[config.mk]
export PLATFORM = asap7
export DESIGN_NAME = fetch_stage
export DESIGN_NICKNAME = d
export VERILOG_FILES = /design/src/rtl/mips_pkg.sv /design/src/rtl/bht.sv /design/src/rtl/fetch_stage.sv
export SDC_FILE = /design/constraint.sdc
export NUM_CORES = 1
export LEC_CHECK = 0
export BUFFER_PORTS_ARGS = -buffer_cell BUFx4_ASAP7_75t_R
export CAP_MARGIN = 20
export CORE_MARGIN = 3
export CORE_UTILIZATION = 41
export CORNER = TC
export CTS_CLUSTER_DIAMETER = 25
export CTS_CLUSTER_SIZE = 25
export DETAILED_ROUTE_END_ITERATION = 10
export GPL_TIMING_DRIVEN = 0
export MAX_ROUTING_LAYER = M5
export PLACE_DENSITY = 0.78
export SYNTH_ARGS = -nofsm -noshare
export SYNTH_HDL_FRONTEND = slang
export SYNTH_HIERARCHICAL = 1
export SYNTH_MINIMUM_KEEP_SIZE = 0
export SYNTH_SLANG_ARGS = --single-unit
export TNS_END_PERCENT = 100
[constraint.sdc]
# times in ps, capacitances in fF
create_clock -name CLK -period 569 [get_ports CLK]
set_input_delay 142.25 -clock CLK [delete_from_list [all_inputs] [get_ports CLK]]
set_output_delay 142.25 -clock CLK [all_outputs]
set_load 2 [all_outputs]
[src/rtl/mips_pkg.sv]
// Shared MIPS front-end definitions: branch opcodes, branch-history counter
// type and its saturating update rule.
package mips_pkg;

    localparam logic [5:0] OP_BEQ = 6'h04;
    localparam logic [5:0] OP_BNE = 6'h05;

    typedef logic [1:0] bht_ctr_t;

    // Weakly not-taken: one taken outcome flips the prediction.
    localparam bht_ctr_t CTR_WEAK_NT = 2'b01;

    // Only conditional branches have a meaningful dynamic prediction.
    function automatic logic is_cond_branch(input logic [5:0] opcode);
        logic res;
        case (opcode)
            OP_BEQ:  res = 1'b1;
            OP_BNE:  res = 1'b1;
            default: res = 1'b0;
        endcase
        return res;
    endfunction

    // Two-bit saturating counter step towards the resolved outcome.
    function automatic bht_ctr_t ctr_update(input bht_ctr_t ctr, input logic taken);
        bht_ctr_t res;
        if (taken) begin
            res = (ctr == 2'b11) ? 2'b11 : ctr + 2'd1;
        end else begin
            res = (ctr == 2'b00) ? 2'b00 : ctr - 2'd1;
        end
        return res;
    endfunction

endpackage

[src/rtl/bht.sv]
// Branch history table: one 2-bit saturating counter per entry.
// Ports:
//   clk_i, rst_ni        clock, async active-low reset (all counters -> 01)
//   rd_idx_i / rd_ctr_o  combinational lookup; returns the pre-update value
//                        when the same entry is written this cycle
//   wr_idx_i, wr_taken_i, wr_en_i  counter update applied at the clock edge
module bht
    import mips_pkg::*;
#(
    parameter  int ENTRIES = 64,
    localparam int IDX_W   = $clog2(ENTRIES)
) (
    input  logic             clk_i,
    input  logic             rst_ni,
    input  logic [IDX_W-1:0] rd_idx_i,
    output bht_ctr_t         rd_ctr_o,
    input  logic [IDX_W-1:0] wr_idx_i,
    input  logic             wr_taken_i,
    input  logic             wr_en_i
);

    bht_ctr_t ctr_q [ENTRIES];
    bht_ctr_t wr_ctr_d;

    assign wr_ctr_d = ctr_update(ctr_q[wr_idx_i], wr_taken_i);
    assign rd_ctr_o = ctr_q[rd_idx_i];

    // Counter storage: bulk reset to weakly not-taken, single-entry update.
    always_ff @(posedge clk_i or negedge rst_ni) begin
        if (!rst_ni) begin
            for (int i = 0; i < ENTRIES; i++) begin
                ctr_q[i] <= CTR_WEAK_NT;
            end
        end else if (wr_en_i) begin
            ctr_q[wr_idx_i] <= wr_ctr_d;
        end
    end

endmodule

[src/rtl/fetch_stage.sv]
// Instruction fetch stage with optional dynamic branch prediction.
// Build option: define FETCH_BHT_EN to include the branch history table;
// otherwise prediction is static not-taken and the BR_* inputs are ignored.
// Ports:
//   CLK, RST_N            clock, async active-low reset (PC -> RESET_PC)
//   STALL                 hold the PC
//   REDIRECT, REDIRECT_PC EX correction; highest priority next-PC source
//   BR_VALID/BR_PC/BR_TAKEN  resolved conditional branch, trains the BHT
//   IM_DATA / IM_ADDR     combinational instruction memory interface
//   PC_OUT, IR_OUT, PREDICT_OUT  to IF/ID
//   FLUSH                 clears IF/ID and ID/EX, mirrors REDIRECT
module fetch_stage
    import mips_pkg::*;
#(
    parameter int          BHT_ENTRIES = 64,
    parameter logic [31:0] RESET_PC    = 32'h0000_0000
) (
    input  logic        CLK,
    input  logic        RST_N,
    input  logic        STALL,
    input  logic        REDIRECT,
    input  logic [31:0] REDIRECT_PC,
    input  logic        BR_VALID,
    input  logic [31:0] BR_PC,
    input  logic        BR_TAKEN,
    input  logic [31:0] IM_DATA,
    output logic [31:0] IM_ADDR,
    output logic [31:0] PC_OUT,
    output logic [31:0] IR_OUT,
    output logic        PREDICT_OUT,
    output logic        FLUSH
);

    localparam int IDX_W = $clog2(BHT_ENTRIES);

    logic [31:0]      pc_q;
    logic [31:0]      pc_d;
    logic [31:0]      pc_plus4_s;
    logic [31:0]      target_s;
    logic             predict_s;
    logic [IDX_W-1:0] rd_idx_s;

    assign rd_idx_s   = pc_q[IDX_W+1:2];
    assign pc_plus4_s = pc_q + 32'd4;
    // Branch offset is relative to the delay-slot address (PC+4).
    assign target_s   = pc_plus4_s + {{14{IM_DATA[15]}}, IM_DATA[15:0], 2'b00};

`ifdef FETCH_BHT_EN
    bht_ctr_t rd_ctr_s;
    logic     unused_s;

    bht #(
        .ENTRIES (BHT_ENTRIES)
    ) u_bht (
        .clk_i      (CLK),
        .rst_ni     (RST_N),
        .rd_idx_i   (rd_idx_s),
        .rd_ctr_o   (rd_ctr_s),
        .wr_idx_i   (BR_PC[IDX_W+1:2]),
        .wr_taken_i (BR_TAKEN),
        .wr_en_i    (BR_VALID)
    );

    assign predict_s = is_cond_branch(IM_DATA[31:26]) & rd_ctr_s[1];
    assign unused_s  = ^{IM_DATA[25:16], rd_ctr_s[0], BR_PC};
`else
    logic unused_s;

    assign predict_s = 1'b0;
    assign unused_s  = ^{IM_DATA, rd_idx_s, BR_VALID, BR_PC, BR_TAKEN};
`endif

    // Next-PC selection: redirect beats stall beats predicted-taken.
    always_comb begin
        pc_d = pc_plus4_s;
        if (REDIRECT) begin
            pc_d = REDIRECT_PC;
        end else if (STALL) begin
            pc_d = pc_q;
        end else if (predict_s) begin
            pc_d = target_s;
        end else begin
            pc_d = pc_plus4_s;
        end
    end

    // Program counter register.
    always_ff @(posedge CLK or negedge RST_N) begin
        if (!RST_N) begin
            pc_q <= RESET_PC;
        end else begin
            pc_q <= pc_d;
        end
    end

    assign IM_ADDR     = pc_q;
    assign PC_OUT      = pc_plus4_s;
    assign IR_OUT      = IM_DATA;
    assign PREDICT_OUT = predict_s;
    assign FLUSH       = REDIRECT;

endmodule

==> Word-level counts from Yosys, hierarchy flattened <==
Index checks and enable logic that the tools add are counted.
{ "totals": {"inputBits": 102, "n_memories": 0, "wordCells": 5, "ramBits": 0, "rom_bits": 0, "out_inout_bits": 98, "latchBits": 0, "register_bits": 32} }
{ "op_classes": {"add_sub_neg": 1, "n_div": 0, "magnitude_cmp": 0, "n_mul": 0, "n_eq_ne": 1, "mux": 2, "n_bitwise": 0, "reduce_logical": 0, "shift": 0} }
{ "ops": {"columns": ["op", "count"], "rows": [
  ["two-way mux 32 bit", 2],
  ["adder 32 x 3 -> 32 bit (second input constant)", 1],
  ["!= test 2 x 1 -> 1 bit (second input constant)", 1]
]} }

==> Depth between registers and ports, before layout <==
Gate-level depths: netlist of the first run.
{ "depth": {"ltp_word": 3, "mapped_depth": 7, "ltp_nobuf": 5} }

==> Worst setup path before layout of the first run <==
No wires, ideal clock.
{ "synth_timing": {"path_kind": "register -> output", "from": "register pc_q[2] (netlist: IM_ADDR[2])", "to": "output port PC_OUT[21]", "slack_ps": 95.8, "path_buffers": 2, "t_required_ps": 426.8, "arrival_time_ps": 330.9, "stages_incl_launch_ff": 8, "path_cell_list": "DFFASRHQNx1 OR5x1 BUFx3 OR4x1 BUFx6f OR4x1 NOR2x1 XNOR2x2"} }
{ "synth_between": {"elab_chain_len": 1} }
{ "synth_lines": {"columns": ["element", "line_no", "rtl"], "rows": [
  ["start, declared", "fetch_stage.sv:36", "logic [31:0] pc_q;"],
  ["start signal, assigned", "fetch_stage.sv:92", "pc_q <= pc_d;"],
  ["adder 32 x 3 -> 32 bit", "fetch_stage.sv:44", "assign pc_plus4_s = pc_q + 32'd4;"],
  ["end, declared", "fetch_stage.sv:28", "output logic [31:0] PC_OUT,"]
]} }
Every way passes these cells.

==> Worst setup path in the final report of the first run <==
{ "layout_timing": {"from": "register pc_q[4] (netlist: IM_ADDR[4])", "to": "output port PC_OUT[21]"} }
Same word-level chain as after synthesis.

==> metrics.cfg, run 1 <==
[power_and_ir_drop]
ir_drop_mv=1.07
power_leakage_nw=42.9
power.density_nw_per_um2=3840
switching_share=0.349
combPwrFrac=0.485
p_clk_frac=0.193
netSwitchingPower_mw=0.0736
p_int_mw=0.137
seqPwrFrac=0.323

[final_layout]
antennaDiodeCount=0
multi_input_area_um2=19.1
nNetsFinal=579
drive_gt1_frac=0.548
largest_register_ff_count=32
fillers=518
final_cell_mix=BUFx4, BUFx2, INVx1
seq_area_um2=12.1
final_common_cell=BUFx4
area_growth_pct=48.5

[sta]
fmax_mhz=1810
setup_viol=0
relSlewSlack=0.703
fin_tns_setup_ps=0
final_hold_viol_count=0
rsz0062_at_grt=no
period_needed_ps=553
fin_skew_ps=4.35
finalCritPeriodShare=0.972
tightest_slew_ps=95.0
slew_viol_final=0
whs_ps=71.1

[synth]
synth_seq_cells=32
synthFlopType=DFFASRHQNx1
yosysSeqAreaShare=0.328
synthArstFlopShare=1.00
yosysWarnings=32
postSynthCellCount=302
syn_area_um2=36.9
syn_avg_cell_area_um2=0.122
synth_cell_types=26

[drt]
drt_drc_violations_left=0
drt_iter0_markers=62
viasPerCell=6.49
drtAntennaViolNets=0
wire_per_inst_um=2.55
via_count=3545
drt_pass1_iterations=3
routed_wl_mm=1.39

[global_route]
grt_pass1_wl_mm=1.99
grt_overflow_total=0
track_usage=0.0869
grt_max_degree=33
grt_pass1_vias=3277

[critical_path]
path_class=reg -> out
rrSetupSlack_ps=219
critPathRequiredTime_ps=427
arrival_ps=411
critPathCaptureType=output port
critPathMaxFanout=10
critPathLaunchType=flip-flop

[floorplan]
die_y_um=15.5
initial_utilization=0.426
fp.dieW_um=15.5
rows=34
coreArea_um2=86.8
die_area_um2=240
ioPinCount=200

[status]
status=completed

[hold_path]
holdCritPathClass=reg -> reg

[cts]
clk_pin_slew_ps=31
numCtsBuffers=5
insertion_delay_ps=52
tritoncts=done
clockBufferDepth=2
root_buffer=BUFx2
cts.sinks=32
htree_num_levels=2
cts_hold_buf=0

[placement]
port-buffer-count=131
gp_congestion=0.599
dp_hpwl_mm=1.20

[flow_run]
maxCapViolCount=0

==> critical path, stage by stage (launching register included) <==
cell	delay, ps
DFFASRHQNx1	80
OR5x1	51
BUFx3	26
OR4x1	48
BUFx6f	27
OR4x1	48
NOR2x1	15
XNOR2x2	36
BUFx4	27
==> cell type report <==
cell class | instances | share of cell area
Clock buffer | 8 | 0.0125
Tie cell | 33 | 0.0263
Inverter | 38 | 0.0303
Tap cell | 68 | 0.0361
Buffer | 53 | 0.0720
Multi-Input combinational cell | 177 | 0.348
Timing Repair Buffer | 137 | 0.253
Sequential cell | 32 | 0.221
==> kinds of logic after synthesis <==
kind of cell    count (synthesis)  share of synthesized area
simple gates                   93                      0.235
buf+inv                        91                      0.152
compound gates                 61                      0.182
flops                          32                      0.328
xor+xnor                       23                     0.0998
other cells                     2                    0.00237
==> power by group through the flow <==
stage	clock network, mW	registers, mW	logic, mW
5_1_grt	0.0430	0.0685	0.108
4_1_cts	0.0409	0.0683	0.102
3_3_place_gp	0	0.0702	0.100
6_report	0.0406	0.0680	0.102
2_1_floorplan	0	0.0692	0.0550
3_5_place_dp	0	0.0704	0.101
==> what timing repair did <==
item | 4_1_cts | 5_1_grt
setup buffers | 1 | 5
pin swaps | 0 | 1
endpoints found under the setup margin | 1 | 1
resized for setup | 0 | 0
==> worst paths after layout <==
path / start / endpoint / cells past startpoint
max in group asynchronous: RST_N / IM_ADDR[20] / 1
setup / recovery: IM_ADDR[4] / PC_OUT[21] / 8
setup reg to reg: IM_ADDR[4] / IM_ADDR[20] / 7
hold / removal: IM_ADDR[1] / IM_ADDR[1] / 2
hold reg to reg: IM_ADDR[1] / IM_ADDR[1] / 2
min in group asynchronous: RST_N / IM_ADDR[1] / 1
==> synthesized netlist by cell type, types with 6 or more instances <==
cell | number | area [µm²]
XNOR2x2 | 21 | 3.37
DFFASRHQNx1 | 32 | 12.1
OA21x2 | 6 | 0.612
OR5x1 | 6 | 0.700
OR2x2 | 11 | 0.962
BUFx2 | 51 | 3.72
AO21x1 | 26 | 2.27
AND2x2 | 21 | 1.84
OR3x1 | 8 | 0.700
INVx1 | 38 | 1.66
OAI21x1 | 8 | 0.933
OR4x1 | 21 | 2.14
AND3x1 | 16 | 1.40
AO221x1 | 10 | 1.46
==> through the flow <==
step / cell area [µm²] / power [mW] / setup WS (ps) / util / cells
2_1_floorplan: 38.3 / 0.124 / 95.8 / - / 333
3_3_place_gp: 53.7 / 0.170 / 59.9 / 0.618 / 532
3_5_place_dp: 53.7 / 0.171 / 59.7 / 0.618 / 532
4_1_cts: 54.4 / 0.211 / 6.55 / 0.627 / 541
5_1_grt: 54.9 / 0.219 / 2.51 / 0.632 / 546
6_report: 54.9 / 0.211 / 15.8 / 0.632 / 546
==> routing by layer <==
metal	wire length (µm)	GRT usage	vias to the layer above	share of wire
M1	-	-	1301	-
M2	446	0.126	1838	0.32
M3	561	0.116	304	0.40
M4	210	0.0441	102	0.15
M5	171	0.0463	0	0.12
M6	0	-	0	0
M7	0	-	-	0
No activity file was read; power rests on OpenSTA's default activity.
==> inputs of run 2 (changes only) <==
RECOVER_POWER = 50   (was unset)
==> run 2 against run 1 <==
Net effect:
- combinational power is essentially flat
- first-iteration DRC count shrank 1.6%
- clock power is essentially flat
- sequential cell count is the same
- setup slack gained 0.82 ps
- critical path depth is the same
- cell area shrank 0.13%
- largest power group unchanged
==> metrics.cfg, run 2 (same netlist as run 1, synthesis figures left out) <==
[sta]
rsz0062_at_grt=no
final_hold_viol_count=0
whs_ps=71.1
fin_skew_ps=4.42
fmax_mhz=1810
tightest_slew_ps=156
relSlewSlack=0.514
fin_tns_setup_ps=0
slew_viol_final=0
finalCritPeriodShare=0.971
setup_viol=0
period_needed_ps=552

[global_route]
grt_max_degree=33
grt_pass1_vias=3277
grt_overflow_total=0
track_usage=0.0869
grt_pass1_wl_mm=1.99

[final_layout]
drive_gt1_frac=0.548
nNetsFinal=579
largest_register_ff_count=32
antennaDiodeCount=0
final_cell_mix=BUFx4, BUFx2, INVx1
area_growth_pct=48.3
final_common_cell=BUFx4

[cts]
insertion_delay_ps=52
cts_hold_buf=0
clockBufferDepth=2
numCtsBuffers=5
cts.repair.resized=0
htree_num_levels=2
cts.sinks=32
root_buffer=BUFx2
tritoncts=done
clk_pin_slew_ps=31

[placement]
gp_congestion=0.599
port-buffer-count=131
dp_hpwl_mm=1.20

[drt]
viasPerCell=6.51
routed_wl_mm=1.39
wire_per_inst_um=2.55
drt_pass1_iterations=3
drt_drc_violations_left=0
drtAntennaViolNets=0
via_count=3552
drt_iter0_markers=61

[power_and_ir_drop]
power_leakage_nw=42.7
power.density_nw_per_um2=3840
ir_drop_mv=1.07

[critical_path]
critPathRequiredTime_ps=427
arrival_ps=410
cp_common_cell=OR4x1
critPathMaxFanout=10
critPathLaunchType=flip-flop
path_delay_family=simple AND/OR/NAND/NOR gates
crit_path_max_incr_delay_ps=79
crit_path_cell_trace=OR5x1, BUFx3, OR4x1, BUFx6f, OR4x1, NOR2x1, XNOR2x2, BUFx4
critPathCaptureType=output port
critical_path.slowest_cell=DFFASRHQNx1
worst-path-buf-inv=3
path_class=reg -> out

[hold_path]
holdCritPathClass=reg -> reg

[status]
status=completed

[floorplan]
rows=34
initial_utilization=0.426
fp.dieW_um=15.5
ioPinCount=200
die_area_um2=240
coreArea_um2=86.8
die_y_um=15.5

[flow_run]
maxCapViolCount=0

-- run 2: cell types whose count changed in the layout (fill, tap and decap cells not counted) --
cell   delta
BUFx2     +4
BUFx3     -3
BUFx4     -1
-- run 2: final timing paths --
check	start	endpoint	slack, ps	cells past startpoint
worst min register to register	IM_ADDR[1]	IM_ADDR[1]	71	2
min in group asynchronous	RST_N	IM_ADDR[1]	104	1
worst max register to register	IM_ADDR[4]	IM_ADDR[20]	217	7
worst min-delay path	IM_ADDR[1]	IM_ADDR[1]	71	2
worst max-delay path	IM_ADDR[4]	PC_OUT[21]	17	8
max in group asynchronous	RST_N	IM_ADDR[20]	421	1
-- run 2: power breakdown --
part	total, mW	leakage, nW	switching [mW]	internal, mW
logic	0.102	36.4	0.0435	0.0583
clock network	0.0406	0.716	0.0225	0.0182
registers	0.0680	5.61	0.00765	0.0604
total	0.211	42.7	0.0736	0.137
-- run 2: layer usage --
metal	wire (µm)	global-route usage	up-vias
M7	0	-	-
M6	0	-	0
M5	171	0.0463	0
M4	212	0.0441	102
M3	563	0.116	304
M2	445	0.126	1845
M1	-	-	1301
-- run 2: layout make-up --
cell class,count,area (µm²)
timing repair buffer,137,13.8
sequential,32,12.1
tie,33,1.44
inverter,38,1.66
multi-input combinational,177,19.1
tap,68,1.98
clock buffer,8,0.685
fill,520,32.0
buffer,53,3.95
-- run 2: repair_timing --
item,CTS,global route
pin swaps,0,1
setup buffers,1,5
setup endpoints to repair,1,1
-- run 2: worst reg2reg max path: cells and delay by family, from the launching register on --
family | cells | stage delay, ps
AOI/OAI and AO/OA | 1 | 19
xor gates and xnor gates | 1 | 32
buffers and inverters | 2 | 54
DFF | 1 | 79
and+or+nand+nor | 3 | 151
-- run 2: metrics by stage --
step                      utilization  setup WS, ps  cell area, µm²  cells  power (mW)
final                           0.632          16.6            54.8    546       0.211
after global routing            0.632          3.16            54.8    546       0.219
after CTS                       0.627          6.55            54.4    541       0.211
after detailed placement        0.618          59.7            53.7    532       0.171
after global placement          0.618          59.9            53.7    532       0.170
after floorplan                     -          95.8            38.3    333       0.124
==> inputs of run 3 (changes only) <==
CELL_PAD_IN_SITES_DETAIL_PLACEMENT = 0   (was unset)
CELL_PAD_IN_SITES_GLOBAL_PLACEMENT = 1   (was unset)
CORE_UTILIZATION = 31   (was 41)
PLACE_DENSITY = 0.82   (was 0.78)
==> run 3 against run 2 <==
Net effect:
- final cell count up 1.5%
- critical path depth unchanged
- first-iteration DRC count up 39%
- critical path type unchanged
- register-to-register slack better by 7 ps
- via count down 3.2%
- largest power group unchanged
- sequential share of layout area down 0.13 points
==> metrics.cfg, run 3 (same netlist as run 1, synthesis figures left out) <==
[critical_path]
critPathLaunchType=flip-flop
path_class=reg -> out
crit_path_start=IM_ADDR[4]
critPathCaptureType=output port
arrival_ps=417
rr_startpoint=IM_ADDR[4]
critPathMaxFanout=10
critPathRequiredTime_ps=427

[final_layout]
seq_area_um2=12.1
multi_input_area_um2=19.1
drive_gt1_frac=0.546
nNetsFinal=578
area_growth_pct=49.2
largest_register_ff_count=32
fillers=632
final_common_cell=BUFx4
antennaDiodeCount=0
final_cell_mix=BUFx4, BUFx2, INVx1

[drt]
drt_pass1_iterations=4
wire_per_inst_um=2.63
drt_iter0_markers=85
viasPerCell=6.21
wl_m3_um=636
drtAntennaViolNets=0
drt_drc_violations_left=0
top_layer_used=M5
m4WireLength_um=213
routed_wl_mm=1.46
via_count=3438
wl_m2_um=472

[cts]
clockBufferDepth=2
cts.sinks=32
tritoncts=done
insertion_delay_ps=55
cts.repair.resized=0
htree_num_levels=2
clk_pin_slew_ps=21
root_buffer=BUFx4
numCtsBuffers=5
cts_hold_buf=0

[sta]
relSlewSlack=0.535
tightest_slew_ps=149
fin_skew_ps=3.51
fmax_mhz=1790
slew_viol_final=0
setup_viol=0
finalCritPeriodShare=0.983
setup_slack_ps=9.54
final_hold_viol_count=0
rsz0062_at_grt=no
fin_tns_setup_ps=0
period_needed_ps=559

[global_route]
track_usage=0.0771
grt_pass1_vias=3300
grt_pass1_wl_mm=2.08
grt_overflow_total=0
grt_max_degree=33

[hold_path]
hp-start=IM_ADDR[1]
holdCritPathClass=reg -> reg

[power_and_ir_drop]
ir_drop_mv=1.49
power.density_nw_per_um2=3950
seqPwrFrac=0.313
netSwitchingPower_mw=0.0739
p_clk_frac=0.217
p_int_mw=0.144
power_leakage_nw=42.8
switching_share=0.339
combPwrFrac=0.470

[floorplan]
rows=39
initial_utilization=0.323
die_area_um2=286
fp.dieW_um=16.9
coreArea_um2=114
die_y_um=16.9
ioPinCount=200

[status]
status=completed

[placement]
gp_congestion=0.627
dp_slack_ps=59.6
port-buffer-count=131
dp_hpwl_mm=1.25

[flow_run]
maxCapViolCount=0

-- run 3: final cells by class --
class,count,share of cell area
Multi-Input combinational cell,177,0.347
Timing Repair Buffer,136,0.249
Sequential cell,32,0.220
Buffer,53,0.0717
Tap cell,78,0.0413
Inverter,38,0.0302
Tie cell,33,0.0262
Clock buffer,7,0.0143
-- run 3: through the flow --
step           area [µm²]  utilization  power (mW)  std cells  hold WS (ps)
5_1_grt              55.1        0.482       0.226        554          75.1
3_5_place_dp         53.9        0.472       0.172        542          73.9
3_3_place_gp         53.9        0.472       0.171        542          73.2
6_report             55.1        0.482       0.218        554          72.7
2_1_floorplan        38.3            -       0.124        333          79.1
4_1_cts              54.8        0.480       0.219        550          73.5
-- run 3: worst max-delay path, cell delays in order (launching register included) --
cell	delay, ps
DFFASRHQNx1	72
OR5x1	49
BUFx3	26
OR4x1	52
BUFx6f	31
OR4x1	49
NOR2x1	16
XNOR2x2	36
BUFx4	27
-- run 3: path summary, 6_finish.rpt --
path	to	slack, ps	cells past startpoint
min reg2reg	IM_ADDR[1]	73	2
max	PC_OUT[21]	10	8
max reg2reg	IM_ADDR[23]	224	7
max in group asynchronous	IM_ADDR[20]	425	1
min	IM_ADDR[1]	73	2
min in group asynchronous	IM_ADDR[7]	107	1
-- run 3: layer usage --
| metal | GRT usage | vias up |
|---|---|---|
| M7 | - | - |
| M6 | - | 0 |
| M5 | 0.0289 | 0 |
| M4 | 0.0399 | 96 |
| M3 | 0.114 | 289 |
| M2 | 0.109 | 1755 |
| M1 | - | 1298 |
-- run 3: power by group through the flow --
stage,logic (mW),clock network [mW],registers (mW)
floorplan,0.0550,0,0.0692
global placement,0.101,0,0.0703
detailed placement,0.101,0,0.0704
CTS,0.103,0.0475,0.0685
global route,0.108,0.0497,0.0686
finish,0.102,0.0473,0.0681
-- run 3: timing repair --
action | CTS | global route
setup buffers | 1 | 4
endpoints found under the setup margin | 1 | 1
cloned | 0 | 0
